### src/rtl/fir_ctrl_pkg.sv
// rtl/fir_ctrl_pkg.sv - state encoding and default sizes shared by the FIR RAM-control path
package fir_ctrl_pkg;

  typedef enum logic [2:0] {
    ST_IDLE,
    ST_ARM,
    ST_PRIME,
    ST_LOAD,
    ST_SETTLE,
    ST_WAIT,
    ST_READ
  } state_t;

  localparam int DEF_NUM_TAPS = 33;
  localparam int DEF_ADDR_W   = 6;
  localparam int DEF_DATA_W   = 16;

  // Number of host beats needed for a symmetric table.
  function automatic int half_taps(input int n);
    return (n + 1) / 2;
  endfunction

endpackage

### src/rtl/tap_addr_counter.sv
// rtl/tap_addr_counter.sv - mod-N tap counter with clear, enable and terminal count
module tap_addr_counter #(
  parameter int P_N = 33,
  parameter int P_W = 6
) (
  input  logic           i_clk,
  input  logic           i_rst,
  input  logic           i_clr,
  input  logic           i_en,
  output logic [P_W-1:0] o_cnt,
  output logic           o_tc
);

  localparam logic [P_W-1:0] LP_LAST = P_W'(P_N - 1);

  logic [P_W-1:0] r_cnt;

  assign o_cnt = r_cnt;
  assign o_tc  = (r_cnt == LP_LAST);

  always_ff @(posedge i_clk or posedge i_rst) begin
    if (i_rst) begin
      r_cnt <= '0;
    end else if (i_clr) begin
      r_cnt <= '0;
    end else if (i_en) begin
      r_cnt <= o_tc ? '0 : r_cnt + 1'b1;
    end
  end

endmodule

### src/rtl/coeff_update_sequencer.sv
// rtl/coeff_update_sequencer.sv - coefficient-load and tap-read RAM command sequencer
// COEFF_SYMM_EN: host sends half the table; each beat is mirrored to tap N-1-k.
module coeff_update_sequencer
  import fir_ctrl_pkg::*;
#(
  parameter int P_NUM_TAPS = DEF_NUM_TAPS,
  parameter int P_ADDR_W   = DEF_ADDR_W,
  parameter int P_DATA_W   = DEF_DATA_W
) (
  input  logic                       iClk_12M,
  input  logic                       iRst,
  input  logic                       iUpdReq,
  input  logic                       iCoeffValid,
  input  logic signed [P_DATA_W-1:0] iCoeffData,
  output logic                       oCoeffReady,
  input  logic                       iSampleValid,
  output logic                       oCoeffiUpdateFlag,
  output logic                       oCsnRam,
  output logic                       oWrnRam,
  output logic        [P_ADDR_W-1:0] oAddrRam,
  output logic signed [P_DATA_W-1:0] oWrDtRam,
  output logic                       oBusy,
  output logic                       oSweepDone,
  output logic                       oOverrun
);

  localparam logic [P_ADDR_W-1:0] LP_LAST_ADDR = P_ADDR_W'(P_NUM_TAPS - 1);

  state_t                       r_state;
  logic                         r_flag, r_csn, r_wrn, r_ready, r_busy, r_done, r_overrun, r_upd_pend;
  logic        [P_ADDR_W-1:0]   r_addr;
  logic signed [P_DATA_W-1:0]   r_data;
  logic        [P_ADDR_W-1:0]   w_cnt;
  logic                         w_tc, w_hs, w_cnt_en, w_cnt_clr, w_go_arm;

  assign w_hs     = (r_state == ST_LOAD) && r_ready && iCoeffValid;
  assign w_cnt_en = w_hs || ((r_state == ST_READ) && !r_done)
                 || ((r_state == ST_WAIT) && iSampleValid && !iUpdReq);
  // A sweep's final cycle also honours a request arriving on that very cycle.
  assign w_go_arm = (iUpdReq && ((r_state == ST_IDLE) || (r_state == ST_WAIT)))
                 || ((r_state == ST_READ) && r_done && (r_upd_pend || iUpdReq));

`ifdef COEFF_SYMM_EN
  localparam logic [P_ADDR_W-1:0] LP_LAST_BEAT = P_ADDR_W'(half_taps(P_NUM_TAPS) - 1);
  logic r_mirror, r_last_beat;
  assign w_cnt_clr = (r_state == ST_ARM) || (w_hs && (w_cnt == LP_LAST_BEAT));
`else
  assign w_cnt_clr = (r_state == ST_ARM);
`endif

  tap_addr_counter #(.P_N(P_NUM_TAPS), .P_W(P_ADDR_W)) u_tap_cnt (
    .i_clk (iClk_12M),
    .i_rst (iRst),
    .i_clr (w_cnt_clr),
    .i_en  (w_cnt_en),
    .o_cnt (w_cnt),
    .o_tc  (w_tc)
  );

  always_ff @(posedge iClk_12M or posedge iRst) begin
    if (iRst) begin
      r_state    <= ST_IDLE;
      r_flag     <= 1'b0;
      r_csn      <= 1'b1;
      r_wrn      <= 1'b1;
      r_addr     <= '0;
      r_data     <= '0;
      r_ready    <= 1'b0;
      r_busy     <= 1'b0;
      r_done     <= 1'b0;
      r_overrun  <= 1'b0;
      r_upd_pend <= 1'b0;
`ifdef COEFF_SYMM_EN
      r_mirror    <= 1'b0;
      r_last_beat <= 1'b0;
`endif
    end else begin
      r_done <= 1'b0;
      // r_busy is high exactly in ARM..SETTLE and READ, where a strobe cannot be served.
      if (iSampleValid && (r_busy || ((r_state == ST_WAIT) && iUpdReq)))
        r_overrun <= 1'b1;
      case (r_state)
        ST_WAIT: begin
          if (iSampleValid && !iUpdReq) begin
            r_state <= ST_READ;
            r_busy  <= 1'b1;
            r_csn   <= 1'b0;
            r_addr  <= w_cnt;
          end
        end
        ST_ARM: begin
          r_state <= ST_PRIME;
          r_csn   <= 1'b0;
          r_addr  <= '0;
          r_data  <= '0;
        end
        ST_PRIME: begin
          r_state <= ST_LOAD;
          r_csn   <= 1'b1;
          r_ready <= 1'b1;
        end
        ST_LOAD: begin
`ifdef COEFF_SYMM_EN
          if (r_mirror) begin
            r_csn    <= 1'b0;
            r_addr   <= LP_LAST_ADDR - r_addr;
            r_mirror <= 1'b0;
            if (r_last_beat) r_state <= ST_SETTLE;
            else             r_ready <= 1'b1;
          end else if (w_hs) begin
            r_csn   <= 1'b0;
            r_addr  <= w_cnt;
            r_data  <= iCoeffData;
            r_ready <= 1'b0;
            if (w_cnt == LP_LAST_ADDR - w_cnt) begin
              r_state <= ST_SETTLE;
            end else begin
              r_mirror    <= 1'b1;
              r_last_beat <= (w_cnt == LP_LAST_BEAT);
            end
          end else begin
            r_csn <= 1'b1;
          end
`else
          if (w_hs) begin
            r_csn  <= 1'b0;
            r_addr <= w_cnt;
            r_data <= iCoeffData;
            if (w_tc) begin
              r_state <= ST_SETTLE;
              r_ready <= 1'b0;
            end
          end else begin
            r_csn <= 1'b1;
          end
`endif
        end
        ST_SETTLE: begin
          r_state <= ST_WAIT;
          r_flag  <= 1'b0;
          r_csn   <= 1'b1;
          r_wrn   <= 1'b1;
          r_ready <= 1'b0;
          r_busy  <= 1'b0;
        end
        ST_READ: begin
          if (iUpdReq) r_upd_pend <= 1'b1;
          if (r_done) begin
            r_state <= ST_WAIT;
            r_csn   <= 1'b1;
            r_busy  <= 1'b0;
          end else begin
            r_addr <= w_cnt;
            if (w_tc) r_done <= 1'b1;
          end
        end
        default: ;
      endcase
      if (w_go_arm) begin
        r_state    <= ST_ARM;
        r_flag     <= 1'b1;
        r_csn      <= 1'b1;
        r_wrn      <= 1'b0;
        r_ready    <= 1'b0;
        r_busy     <= 1'b1;
        r_upd_pend <= 1'b0;
      end
    end
  end

  assign oCoeffiUpdateFlag = r_flag;
  assign oCsnRam           = r_csn;
  assign oWrnRam           = r_wrn;
  assign oAddrRam          = r_addr;
  assign oWrDtRam          = r_data;
  assign oCoeffReady       = r_ready;
  assign oBusy             = r_busy;
  assign oSweepDone        = r_done;
  assign oOverrun          = r_overrun;

endmodule

### config.mk
export PLATFORM = ihp-sg13g2
export DESIGN_NAME = coeff_update_sequencer
export DESIGN_NICKNAME = d
export VERILOG_FILES = /design/src/rtl/fir_ctrl_pkg.sv /design/src/rtl/tap_addr_counter.sv /design/src/rtl/coeff_update_sequencer.sv
export SDC_FILE = /design/constraint.sdc
export NUM_CORES = 1
export LEC_CHECK = 0
export BUFFER_PORTS_ARGS = -buffer_cell sg13g2_buf_1
export CAP_MARGIN = 10
export CORE_MARGIN = 20
export CORE_UTILIZATION = 35
export DETAILED_ROUTE_END_ITERATION = 10
export MAX_ROUTING_LAYER = Metal4
export PLACE_DENSITY = 0.63
export SLEW_MARGIN = 10
export SYNTH_ARGS = -nofsm -noshare
export SYNTH_HDL_FRONTEND = slang
export SYNTH_SLANG_ARGS = --single-unit
export TNS_END_PERCENT = 20
### constraint.sdc
create_clock -name iClk_12M -period 2.1 [get_ports iClk_12M]
set_input_delay 0.315 -clock iClk_12M [delete_from_list [all_inputs] [get_ports iClk_12M]]
set_output_delay 0.315 -clock iClk_12M [all_outputs]
set_load 0.01 [all_outputs]
* Yosys cells after proc, flatten, opt, wreduce, memory -nomap -nowiden *
Index checks and enable logic that the tools add are counted.

cells by class
  add/subtract/negate cells = 1
  equality and inequality tests = 14
  multiplexer cells = 38
  reduce and logical (&&, ||, !) cells = 38

operator list
  kind                                                 count
  2-to-1 mux 6 bit                                     6
  case mux 16 bit (2 select lines)                     1
  case mux 6 bit (4 select lines)                      1
  2-to-1 mux 1 bit                                     20
  case mux 3 bit (6 select lines)                      1
  2-to-1 mux 16 bit                                    1
  2-to-1 mux 3 bit                                     5
  nonzero test 4 bit                                   3
  logical AND 1 bit                                    11
  nonzero test 2 bit                                   5
  equality test 3 bit, second input constant           3
  AND reduction 3 bit                                  3
  nonzero test 7 bit                                   1
  adder 6 x 1 -> 6 bit, second input constant          1
  equality test 3 x 2 -> 1 bit, second input constant  2
  equality test 6 bit, second input constant           1
  logical OR 1 bit                                     6
  != test 3 x 2 -> 1 bit, second input constant        2
  != test 3 bit, second input constant                 2
  case mux 1 bit (3 select lines)                      2
  nonzero test 6 bit                                   1
  case mux 1 bit (5 select lines)                      1
  AND reduction 5 bit                                  1
  != test 2 bit, second input constant                 2
  other kinds (7)                                      9

storage, ports and cells
  register bits = 39
  output and inout bits = 29
  word-level logic and storage cells = 103

* Depth between registers and ports, before layout *
Gate-level depths: netlist of the first run.

  word-level depth = 7
  depth in mapped cells = 7

* Hierarchy *
A second synthesis of the first run with hierarchy kept.

unflattened totals
  cells, all modules = 198
  area total of the unflattened synthesis = 3455.8 sq um

by module, submodules not included
  module                  times used  cells each  area each (sq um)  seq. area each (sq um)
  coeff_update_sequencer  1           166         2895.1             1616.6
  tap_addr_counter        1           32          560.6              293.9

* Worst setup path before layout of the first run *
No wires, ideal clock.

  path kind = input -> register
  start = input port iCoeffValid
  end = register u_tap_cnt.r_cnt[2], in the netlist u_tap_cnt.o_cnt[2]
  library setup time = 118 ps
  arrival = 1054 ps
  data required time = 1982 ps
  path slack = 928 ps
  cell stages on the path = 6
  path buffers = 1
  path through = nand2_1 > nor3_2 > a221oi_1 > buf_4 > nand3b_1 > mux2_1

between the ends
  word-level cells in the longest chain between the ends = 4

ends and longest elaborated chain
  what                                 RTL line                      source
  start, declared                      coeff_update_sequencer.sv:13  input logic iCoeffValid,
  logical AND 1 bit                    coeff_update_sequencer.sv:36  assign w_hs = (r_state == ST_LOAD) && r_ready && iCoeffValid;
  logical OR 1 bit                     coeff_update_sequencer.sv:37  assign w_cnt_en = w_hs || ((r_state == ST_READ) && !r_done)
  logical OR 1 bit                     coeff_update_sequencer.sv:38  || ((r_state == ST_WAIT) && iSampleValid && !iUpdReq);
  nonzero test 2 bit (no source line)  n/a
  end signal, assigned                 tap_addr_counter.sv:27        r_cnt <= o_tc ? '0 : r_cnt + 1'b1;
  end, declared                        tap_addr_counter.sv:16        logic [P_W-1:0] r_cnt;

No other way between the ends.
A chain may end at the register's enable or synchronous reset.

* Worst setup path in the final report of the first run *
  start = register r_state[2]
  end = register r_addr[1], in the netlist oAddrRam[1]

between the ends
  word-level cells in the longest chain between the ends = 5
  elaborated cells on any way between the ends = 12

ends and longest elaborated chain
  what                                  RTL line                                                    source
  start, declared                       coeff_update_sequencer.sv:29                                state_t r_state;
  start signal, assigned                coeff_update_sequencer.sv:62                                r_state <= ST_IDLE;
  start signal, assigned                coeff_update_sequencer.sv:85                                r_state <= ST_READ;
  start signal, assigned                coeff_update_sequencer.sv:92                                r_state <= ST_PRIME;
  equality test 3 x 2 -> 1 bit          coeff_update_sequencer.sv:36, coeff_update_sequencer.sv:82
  logical AND 1 bit (2 in a row)        coeff_update_sequencer.sv:36
  != test 2 bit (no source line)        n/a
  AND reduction 4 bit (no source line)  n/a
  end signal, assigned                  coeff_update_sequencer.sv:88                                r_addr <= w_cnt;
  end signal, assigned                  coeff_update_sequencer.sv:127                               r_addr <= w_cnt;
  end signal, assigned                  coeff_update_sequencer.sv:153                               r_addr <= w_cnt;
  end, declared                         coeff_update_sequencer.sv:31                                logic [P_ADDR_W-1:0] r_addr;

Several ways; a longest one is shown, not always the timed one.

==> reports/qor.csv, run 1 <==
metric,value,unit
synth_cells,195,
cts_root_buffer,buf_4,
rr_endpoint,oAddrRam[1]$_DFFE_PP0P_,
seq_area,1911,sq um
fin_nets,283,
drive_gt1_frac,0.04215,
power.leakage,346.2,nW
drt_iter0_drc,81,
pwr-share-seq,0.617,
grt_pass1_vias,1549,
yosysSeqAreaShare,0.5774,
switching_power,0.0006106,W
p_per_area,617.0,nW/um^2
final_cell_count_no_fill,261,
cts_htree_levels,3,
portBuffers,49,
chipWidth,137.2,um
io_pins,50,
taps,0,
firstDrtPassIters,4,
path_class,reg2reg,
antenna_found_initial,0,
drv_cap,0,
cts_buffers,9,
reg2reg_from,r_state[2]$_DFFE_PP0P_,
slew_headroom,0.8404,
layout_worst_path_cycle_share,0.7662,
antennaDiodeCount,0,
yosysWarningCount,1,
hp-class,in2reg,
area_delta_synth_final,16.06,%
cts.clk_slew.worst_paths,0.04,ns
design_area,3841,sq um
placed_cells,251,
track_usage,0.06507,
fin_worst_skew,0.003884,ns
chipHeight,137.2,um
finalHoldViolations,0,
r2r_setup_slack,0.49,ns
ant_nets,0,
grt_max_degree,9,
period_needed,1.609,ns
core_area,9163,sq um
placed_cell_area,3705,sq um
arrival,1.71,ns
post_synth_num_cell_types,26,
p_int,0.001759,W
viasPerCell,5.828,
grt_pass1_wl,9763,um
num-fill-cells,582,
setup_viol,0,
start_util,0.3612,
remaining_drc_errors,0,
rr_worst_depth,8,
post_cts_resized,0,
hpwlAfterDp,4940,um
netlist_area,3309,sq um
status,"complete, no violations",
multi_input_area,1185,sq um
ir_drop,0.004605,V
comb_power_share,0.246,
whs,0.2696,ns
critPathLaunch,r_state[2]$_DFFE_PP0P_,
synth_seq_cells,39,
clockBufferDepth,2,
cp_max_fo,8,
wl_per_cell,23.93,um
cts_tree,done,
syn-mean-instance-area,16.97,sq um
postCtsSetupBuffers,0,
rsz0062_at_grt,no,
grt_overflow,0,
syn_nets,216,
tightest_slew,0.4002,ns
wirelength,6247,um
cp-endpoint,oAddrRam[1]$_DFFE_PP0P_,
switching_share,0.2576,
tns,0,ns
cts.sinks,39,
rows,25,
num_vias,1521,
gp_congestion,0.6107,
slew_viol_final,0,
critPathLaunchType,flop,
holdBufCountCts,0,
clock.fmax,621.5,MHz
pwr-share-clk,0.137,
end_kind,flop,
die_area,18830,sq um
cp.required,2.20,ns
fanout_violations,0,
clk_latency,0.23,ns
==> through the flow <==
step           setup WS, ns  utilization  power, W
2_1_floorplan        0.8985            -  0.001848
6_report             0.4909       0.4192  0.002370
3_5_place_dp         0.4307       0.4044  0.002073
5_1_grt              0.3241       0.4192  0.002506
3_3_place_gp         0.5337       0.4044  0.002063
4_1_cts              0.4926       0.4192  0.002402
==> cells in the final DEF (no fill, tap or decap), drive strengths merged <==
cell / n
nand3: 2
buf: 75
mux2: 3
and2: 3
nor2b: 4
nor2: 12
and4: 1
and3: 2
dfrbpq: 39
nand4: 1
a21oi: 8
nor3: 3
nor4: 3
or2: 3
a22oi: 20
a221oi: 4
o21ai: 21
inv: 25
nand3b: 2
nand2b: 7
a21o: 3
nand2: 20
==> worst max-delay path: stages, from the launching register on <==
cell      delay (ns)
dfrbpq_1        0.23
buf_1           0.18
nand2b_2        0.15
nor3_2          0.08
a221oi_1        0.29
buf_1           0.23
buf_1           0.19
nand2_1         0.08
o21ai_1         0.04
==> how the worst min path moves through the flow <==
stage | start | endpoint | slack (ns) | cells after the start
3_3_place_gp | oAddrRam[1]$_DFFE_PP0P_ | oAddrRam[1]$_DFFE_PP0P_ | 0.27 | 2
5_1_grt | iCoeffData[6] | oWrDtRam[6]$_DFFE_PP0P_ | 0.25 | 3
3_5_place_dp | oOverrun$_DFFE_PP0P_ | oOverrun$_DFFE_PP0P_ | 0.27 | 1
2_1_floorplan | oCsnRam$_DFFE_PP1P_ | oCsnRam$_DFFE_PP1P_ | 0.27 | 2
6_report | iCoeffData[6] | oWrDtRam[6]$_DFFE_PP0P_ | 0.27 | 3
4_1_cts | iCoeffData[1] | oWrDtRam[1]$_DFFE_PP0P_ | 0.26 | 3
==> power groups by stage <==
| stage | clock [W] | combinational [W] | sequential (W) |
|---|---|---|---|
| 2_1_floorplan | 0 | 0.000356 | 0.00149 |
| 3_3_place_gp | 0 | 0.000587 | 0.00148 |
| 3_5_place_dp | 0 | 0.000595 | 0.00148 |
| 4_1_cts | 0.000338 | 0.000598 | 0.00147 |
| 5_1_grt | 0.000361 | 0.000660 | 0.00149 |
| 6_report | 0.000324 | 0.000584 | 0.00146 |
==> synthesized netlist by cell type <==
cell | count | area, sq um
a21o_1 | 3 | 38.10
a21oi_1 | 8 | 72.58
a221oi_1 | 4 | 58.06
a22oi_1 | 20 | 217.0
and2_1 | 3 | 27.22
and3_1 | 2 | 25.40
and4_1 | 1 | 14.52
buf_1 | 7 | 50.80
buf_2 | 2 | 18.14
buf_4 | 1 | 14.52
dfrbpq_1 | 39 | 1911
inv_1 | 24 | 130.6
mux2_1 | 3 | 54.43
nand2_1 | 20 | 145.2
nand2b_1 | 6 | 54.43
nand2b_2 | 1 | 14.52
nand3_1 | 2 | 18.14
nand3b_1 | 2 | 25.40
nand4_1 | 1 | 10.89
nor2_1 | 12 | 87.09
nor2b_1 | 4 | 36.29
nor3_1 | 2 | 18.14
nor3_2 | 1 | 16.33
nor4_1 | 3 | 32.66
o21ai_1 | 21 | 190.5
or2_1 | 3 | 27.22
==> cells by family after synthesis <==
kind of cell	after synthesis	synth area share
buffers and inverters	34	0.06471
flip-flops	39	0.5774
AO/OA/AOI/OAI	56	0.1742
multiplexers	3	0.01645
AND/OR/NAND/NOR	63	0.1673
==> per-layer routing <==
metal,wire length [um],global-route usage,up-vias
Metal1,-,-,833
Metal4,172,0,0
Metal3,2467,0.06385,30
Metal2,3607,0.1318,658
Metal5,0,-,-
==> state kept, by name, indices dropped and copies added (netlist names) <==
register,flops
r_state,3
oAddrRam,6
oWrDtRam,16
u_tap_cnt.o_cnt,6
oCoeffReady,1
oBusy,1
oOverrun,1
oCoeffiUpdateFlag,1
r_upd_pend,1
oSweepDone,1
oWrnRam,1
oCsnRam,1
==> final cells by class <==
| type | count | area share |
|---|---|---|
| clock buffers | 9 | 0.03401 |
| clock inverters | 1 | 0.001417 |
| inverters | 24 | 0.03401 |
| multi-input cells | 122 | 0.3085 |
| flip-flops and latches | 39 | 0.4974 |
| repair buffers | 66 | 0.1247 |
Note: power is estimated with default switching activity, not from simulation.
==> run 2, diff against run 1 <==
Clock period 2.1 ns to 1.65 ns, I/O delays scaled along.
==> run 2 against run 1 <==
Net effect:
- register-to-register slack lost 0.25 ns
- sequential power grew 28%
- largest power group unchanged
- sequential share of layout area shrank 0.37 points
- core utilization grew 0.32 points
- clock skew shrank 0.0011 ns
- critical endpoint is now oAddrRam[4]$_DFFE_PP0P_
- combinational power grew 29%
- critical path depth shrank 1
- cell count grew 1.1%
- power grew 28%
==> reports/qor.csv, run 2 (synthesis results as in run 1) <==
metric,value,unit,change
tightest_slew,0.2939,ns,-0.1063 ns
wl_per_cell,23.98,um,+0.18%
cp.required,1.74,ns,-0.46 ns
cts_root_buffer,buf_4,,
cts_buffers,9,,unchanged
taps,0,,unchanged
clock.fmax,709.9,MHz,+14%
drt_iter0_drc,101,,+25%
drive_gt1_frac,0.04545,,+0.003309
grt_pass1_wl,9813,um,+0.51%
path_class,reg2reg,,
clockBufferDepth,2,,unchanged
cts.clk_slew.worst_paths,0.04,ns,about the same
track_usage,0.06573,,+0.0006640
fin_nets,286,,+1.1%
crit_chain,"inv_1, nor2_1, a221oi_1, buf_1, buf_1, nand2_1, o21ai_1",,
postCtsSetupBuffers,0,,unchanged
placed_cells,254,,+1.2%
critPathLaunchType,flop,,
cp_slowest_stage_delay,0.29,ns,about the same
die_area,18830,sq um,unchanged
firstDrtPassIters,4,,unchanged
arrival,1.50,ns,-0.21 ns
remaining_drc_errors,0,,unchanged
cp_common_cell,buf_1,,
rows,25,,unchanged
cp_max_fo,8,,unchanged
slew_headroom,0.8828,,+0.04239
fanout_violations,0,,unchanged
cts_htree_levels,3,,unchanged
holdBufCountCts,0,,unchanged
layout_worst_path_cycle_share,0.8538,,+0.08755
grt_pass1_vias,1559,,+0.65%
clk_latency,0.22,ns,about the same
ant_nets,0,,unchanged
setup_viol,0,,unchanged
critical_path.slowest_cell,a221oi_1,,
fin_worst_skew,0.002831,ns,-0.001052 ns
whs,0.2093,ns,-0.06030 ns
power.leakage,343.6,nW,-0.75%
num_vias,1567,,+3.0%
mostFrequentLayoutCell,buf_1,,
end_kind,flop,,
slew_viol_final,0,,unchanged
cts_tree,done,,
drv_cap,0,,unchanged
gp_congestion,0.6071,,-0.59%
viasPerCell,5.936,,+1.9%
grt_overflow,0,,unchanged
finalHoldViolations,0,,unchanged
chipHeight,137.2,um,unchanged
mostFrequentLayoutCells,"buf_1 (68), dfrbpq_1 (39), inv_1 (25)",,
hp-class,in2reg,,
final_cell_count_no_fill,264,,+1.1%
antennaDiodeCount,0,,unchanged
tns,0,ns,unchanged
rsz0062_at_grt,no,,
period_needed,1.409,ns,-0.2003 ns
status,"complete, no violations",,
largest_reg_flops,16,,unchanged
portBuffers,49,,unchanged
r2r_setup_slack,0.24,ns,-0.25 ns
num-fill-cells,582,,unchanged
antenna_found_initial,0,,unchanged
cts.sinks,39,,unchanged
core_area,9163,sq um,unchanged
area_delta_synth_final,16.94,%,
hpwlAfterDp,5006,um,+1.3%
start_util,0.3612,,unchanged
chipWidth,137.2,um,unchanged
rr_worst_depth,7,,-1
ir_drop,0.004954,V,+7.6%
p_per_area,782.3,nW/um^2,+27%
post_cts_resized,0,,unchanged
whs_path_depth,3,,unchanged
io_pins,50,,unchanged
grt_max_degree,9,,unchanged
wirelength,6330,um,+1.3%
[run 2: cell count changes in the layout (fill, tap and decap cells not counted), sizes merged]
cell	previous run	this run
buf	75	78
[run 2: final timing paths]
path | start | to
setup / recovery | r_state[1]$_DFFE_PP0P_ | oAddrRam[4]$_DFFE_PP0P_
hold reg to reg | oOverrun$_DFFE_PP0P_ | oOverrun$_DFFE_PP0P_
min in group asynchronous | iRst | oWrDtRam[0]$_DFFE_PP0P_
max in group asynchronous | iRst | oAddrRam[1]$_DFFE_PP0P_
setup reg to reg | r_state[1]$_DFFE_PP0P_ | oAddrRam[4]$_DFFE_PP0P_
hold / removal | iCoeffData[1] | oWrDtRam[1]$_DFFE_PP0P_
[run 2: area by class of cell]
class	count	area (sq um)	share of cell area
Multi-Input combinational cell	122	1185	0.3061
Sequential cell	39	1911	0.4937
Clock buffer	9	130.6	0.03376
Clock inverter	1	5.443	0.001406
Timing Repair Buffer	69	508.0	0.1313
Inverter	24	130.6	0.03376
[run 2: power breakdown]
| group | internal (W) | switching [W] | total [W] |
|---|---|---|---|
| combinational | 0.000313 | 0.000443 | 0.000756 |
| sequential | 0.00173 | 0.000133 | 0.00187 |
| clock | 0.000201 | 0.000204 | 0.000406 |
| total | 0.00225 | 0.000780 | 0.00303 |
[run 2: critical path: cells and delay by family, from the launching register on]
| kind | cells | cell delay [ns] |
|---|---|---|
| buffers and inverters | 3 | 0.54 |
| AO/OA/AOI/OAI | 2 | 0.34 |
| flip-flops | 1 | 0.22 |
| AND/OR/NAND/NOR | 2 | 0.19 |
[run 2: layer usage]
metal	vias up	track usage	routed length, um
Metal1	838	-	-
Metal2	709	0.1318	3626
Metal3	20	0.06550	2621
Metal4	0	0	83
Metal5	-	-	0
[run 2: through the flow]
stage	power, W	setup slack (ns)	area (sq um)	util
after global placement	0.002642	0.2507	3734	0.4075
after global routing	0.003200	0.05396	3870	0.4224
after detailed placement	0.002651	0.1842	3734	0.4075
after CTS	0.003059	0.2490	3870	0.4224
final	0.003028	0.2413	3870	0.4224
after floorplan	0.002353	0.5160	3309	-
==> run 3, diff against run 2 <==
Settings changed: PLACE_DENSITY 0.63 to 0.62, SYNTH_HIERARCHICAL set to 1.
==> run 3 against run 2 <==
Net effect:
- first-iteration DRC count decreased by 5.9%
- sequential power shrank 2%
- count of clock-buffer cells in the layout stayed put
- sequential share of layout area shrank 1.0 points
- synthesized cell count grew 1.5%
- via count down 1.3%
- non-clock buffer count fell by 5
- area after synthesis is 4.4% higher
- cell count up 0.38%
- register-to-register slack gained 0.08 ns
- global-route usage increased by 0.27 points
- critical endpoint is now u_tap_cnt/o_cnt[3]$_DFFE_PP0P_
- largest power group unchanged
==> reports/qor.csv, run 3 <==
metric,value,unit,change
pwr-share-clk,0.129,,-0.005
drt_iter0_drc,95,,-5.9%
firstDrtPassIters,4,,unchanged
post_synth_num_cell_types,29,,+12%
wl_metal2,3299,um,-9.0%
fin_ws,0.3228,ns,+0.08148 ns
area_delta_synth_final,14.28,%,
fin_worst_skew,0.005498,ns,+0.002667 ns
tightest_slew,0.2221,ns,-0.07178 ns
status,"complete, no violations",,
rsz0062_at_grt,no,,
ant_nets,0,,unchanged
pwr-share-seq,0.572,,-0.044
slew_viol_final,0,,unchanged
p_int,0.002324,W,+3.4%
whs,0.1993,ns,-0.01007 ns
ir_drop,0.007028,V,+42%
power.leakage,348.5,nW,+1.4%
synth_seq_cells,39,,unchanged
hp-class,in2reg,,
yosysWarningCount,4,,+3
synth_most_common_cell,dfrbpq_1,,
postCtsSetupBuffers,0,,unchanged
chipHeight,139.4,um,+1.6%
wirelength,6612,um,+4.5%
post_cts_resized,0,,unchanged
comb_power_share,0.299,,+0.049
arrival,1.43,ns,-0.07 ns
yosysTopAreaCellShare,0.5529,,-0.02457
num-fill-cells,596,,+2.4%
cts.clk_slew.worst_paths,0.04,ns,about the same
synth_top_area_cell,dfrbpq_1,,
layout_worst_path_cycle_share,0.8044,,-0.04938
dr_wl_metal3,3206,um,+22%
remaining_drc_errors,0,,unchanged
fanout_violations,0,,unchanged
wl_per_cell,24.95,um,+4.1%
io_pins,50,,unchanged
netlist_area,3456,sq um,+4.4%
synthFlopType,dfrbpq_1,,
viasPerCell,5.838,,-1.6%
cts_root_buffer,buf_4,,
cts.sinks,39,,unchanged
die_area,19430,sq um,+3.1%
core_area,9344,sq um,+2.0%
period_needed,1.327,ns,-0.08148 ns
multi_input_area,1294,sq um,+9.2%
slew_headroom,0.9114,,+0.02863
grt_overflow,0,,unchanged
grt_pass1_vias,1677,,+7.6%
design_area,3950,sq um,+2.1%
cts_tree,done,,
placed_cell_area,3814,sq um,+2.1%
cp_max_fo,8,,unchanged
fin_nets,287,,+0.35%
switching_power,0.0008659,W,+11%
mostFrequentLayoutCells,"buf_1 (62), dfrbpq_1 (39), inv_1 (27)",,
setup_viol,0,,unchanged
finalHoldViolations,0,,unchanged
cts_htree_levels,3,,unchanged
mostFrequentLayoutCell,buf_1,,
hpwlAfterDp,5108,um,+2.0%
holdBufCountCts,0,,unchanged
num_vias,1547,,-1.3%
p_per_area,807.7,nW/um^2,+3.2%
grt_pass1_wl,10670,um,+8.7%
antennaDiodeCount,0,,unchanged
critPathLaunchType,flop,,
cts_buffers,9,,unchanged
start_util,0.3699,,+0.008715
chipWidth,139.4,um,+1.6%
switching_share,0.2714,,+0.01363
grt_max_degree,9,,unchanged
rows,25,,unchanged
track_usage,0.06846,,+0.002728
drive_gt1_frac,0.07170,,+0.02624
antenna_found_initial,0,,unchanged
yosysSeqAreaShare,0.5529,,-0.02457
finalPower,0.003191,W,+5.4%
synth_area_leaders,"dfrbpq_1 (55%), a22oi_1 (5.7%), inv_1 (4.1%)",,
largest_reg_flops,16,,unchanged
tns,0,ns,unchanged
end_kind,flop,,
gp_congestion,0.6292,,+3.6%
syn_nets,219,,+1.4%
portBuffers,49,,unchanged
cp.required,1.75,ns,about the same
clk_latency,0.22,ns,about the same
drv_cap,0,,unchanged
synth_common_cells,"dfrbpq_1 (39), inv_1 (26), a22oi_1 (18)",,
path_class,reg2reg,,
taps,0,,unchanged
clock.fmax,753.4,MHz,+6.1%
synth_cells,198,,+1.5%
place_ws,0.3508,ns,+0.1666 ns
wl_metal4,106,um,+28%
clockBufferDepth,2,,unchanged
syn-mean-instance-area,17.46,sq um,+2.9%
seq_area,1911,sq um,unchanged
==> run 3: cell types whose count changed after synthesis, sizes merged, moves of 4 or more <==
cell,delta
o21ai,-11
xor2,+4
and2,+6
nand3,+5
mux2,+4
==> run 3: layer usage <==
layer / track usage / share of wire / vias to the layer above
Metal1: - / - / 829
Metal2: 0.1172 / 0.50 / 694
Metal4: 0 / 0.016 / 0
Metal5: - / 0 / -
Metal3: 0.08333 / 0.48 / 24
==> run 3: final cells by class <==
class | instances | area share
inverters | 26 | 0.03583
clock inverters | 1 | 0.001378
clock buffers | 9 | 0.03307
multi-input cells | 126 | 0.3275
repair buffers | 64 | 0.1185
flip-flops and latches | 39 | 0.4837
==> run 3: power groups by stage <==
| stage | combinational, W | sequential [W] | clock, W |
|---|---|---|---|
| floorplan | 0.000698 | 0.00185 | 0 |
| global placement | 0.000963 | 0.00184 | 0 |
| detailed placement | 0.000963 | 0.00184 | 0 |
| CTS | 0.000970 | 0.00183 | 0.000424 |
| global route | 0.00108 | 0.00185 | 0.000458 |
| finish | 0.000954 | 0.00183 | 0.000410 |
==> run 3: final timing paths <==
check | startpoint | endpoint | slack (ns) | depth (start not counted)
max | r_state[1]$_DFFE_PP0P_ | u_tap_cnt/o_cnt[3]$_DFFE_PP0P_ | 0.32 | 8
min | iCoeffData[11] | oWrDtRam[11]$_DFFE_PP0P_ | 0.20 | 3
max reg2reg | r_state[1]$_DFFE_PP0P_ | u_tap_cnt/o_cnt[3]$_DFFE_PP0P_ | 0.32 | 8
min reg2reg | oOverrun$_DFFE_PP0P_ | oOverrun$_DFFE_PP0P_ | 0.29 | 1
max in group asynchronous | iRst | oWrDtRam[14]$_DFFE_PP0P_ | 0.85 | 4
min in group asynchronous | iRst | u_tap_cnt/o_cnt[4]$_DFFE_PP0P_ | 0.37 | 2
==> run 3: critical path: stages (launching register included) <==
cell      delay, ns
dfrbpq_1       0.21
buf_1          0.17
nand2_1        0.17
nor2_1         0.09
o21ai_1        0.07
nand2b_1       0.14
nand4_1        0.17
xor2_1         0.13
nor2_1         0.06
==> run 3: cell families after synthesis <==
logic type	Yosys count	share of synthesized area
flip-flops	39	0.5529
AND/OR/NAND/NOR	76	0.2037
AO/OA/AOI/OAI	39	0.1169
buffers and inverters	33	0.07298
XOR/XNOR	4	0.01680
multiplexers	7	0.03675
==> run 3: stage by stage <==
step | util | std cells
6_report | 0.4227 | 265
2_1_floorplan | - | 198
3_3_place_gp | 0.4082 | 255
5_1_grt | 0.4227 | 265
4_1_cts | 0.4227 | 265
3_5_place_dp | 0.4082 | 255
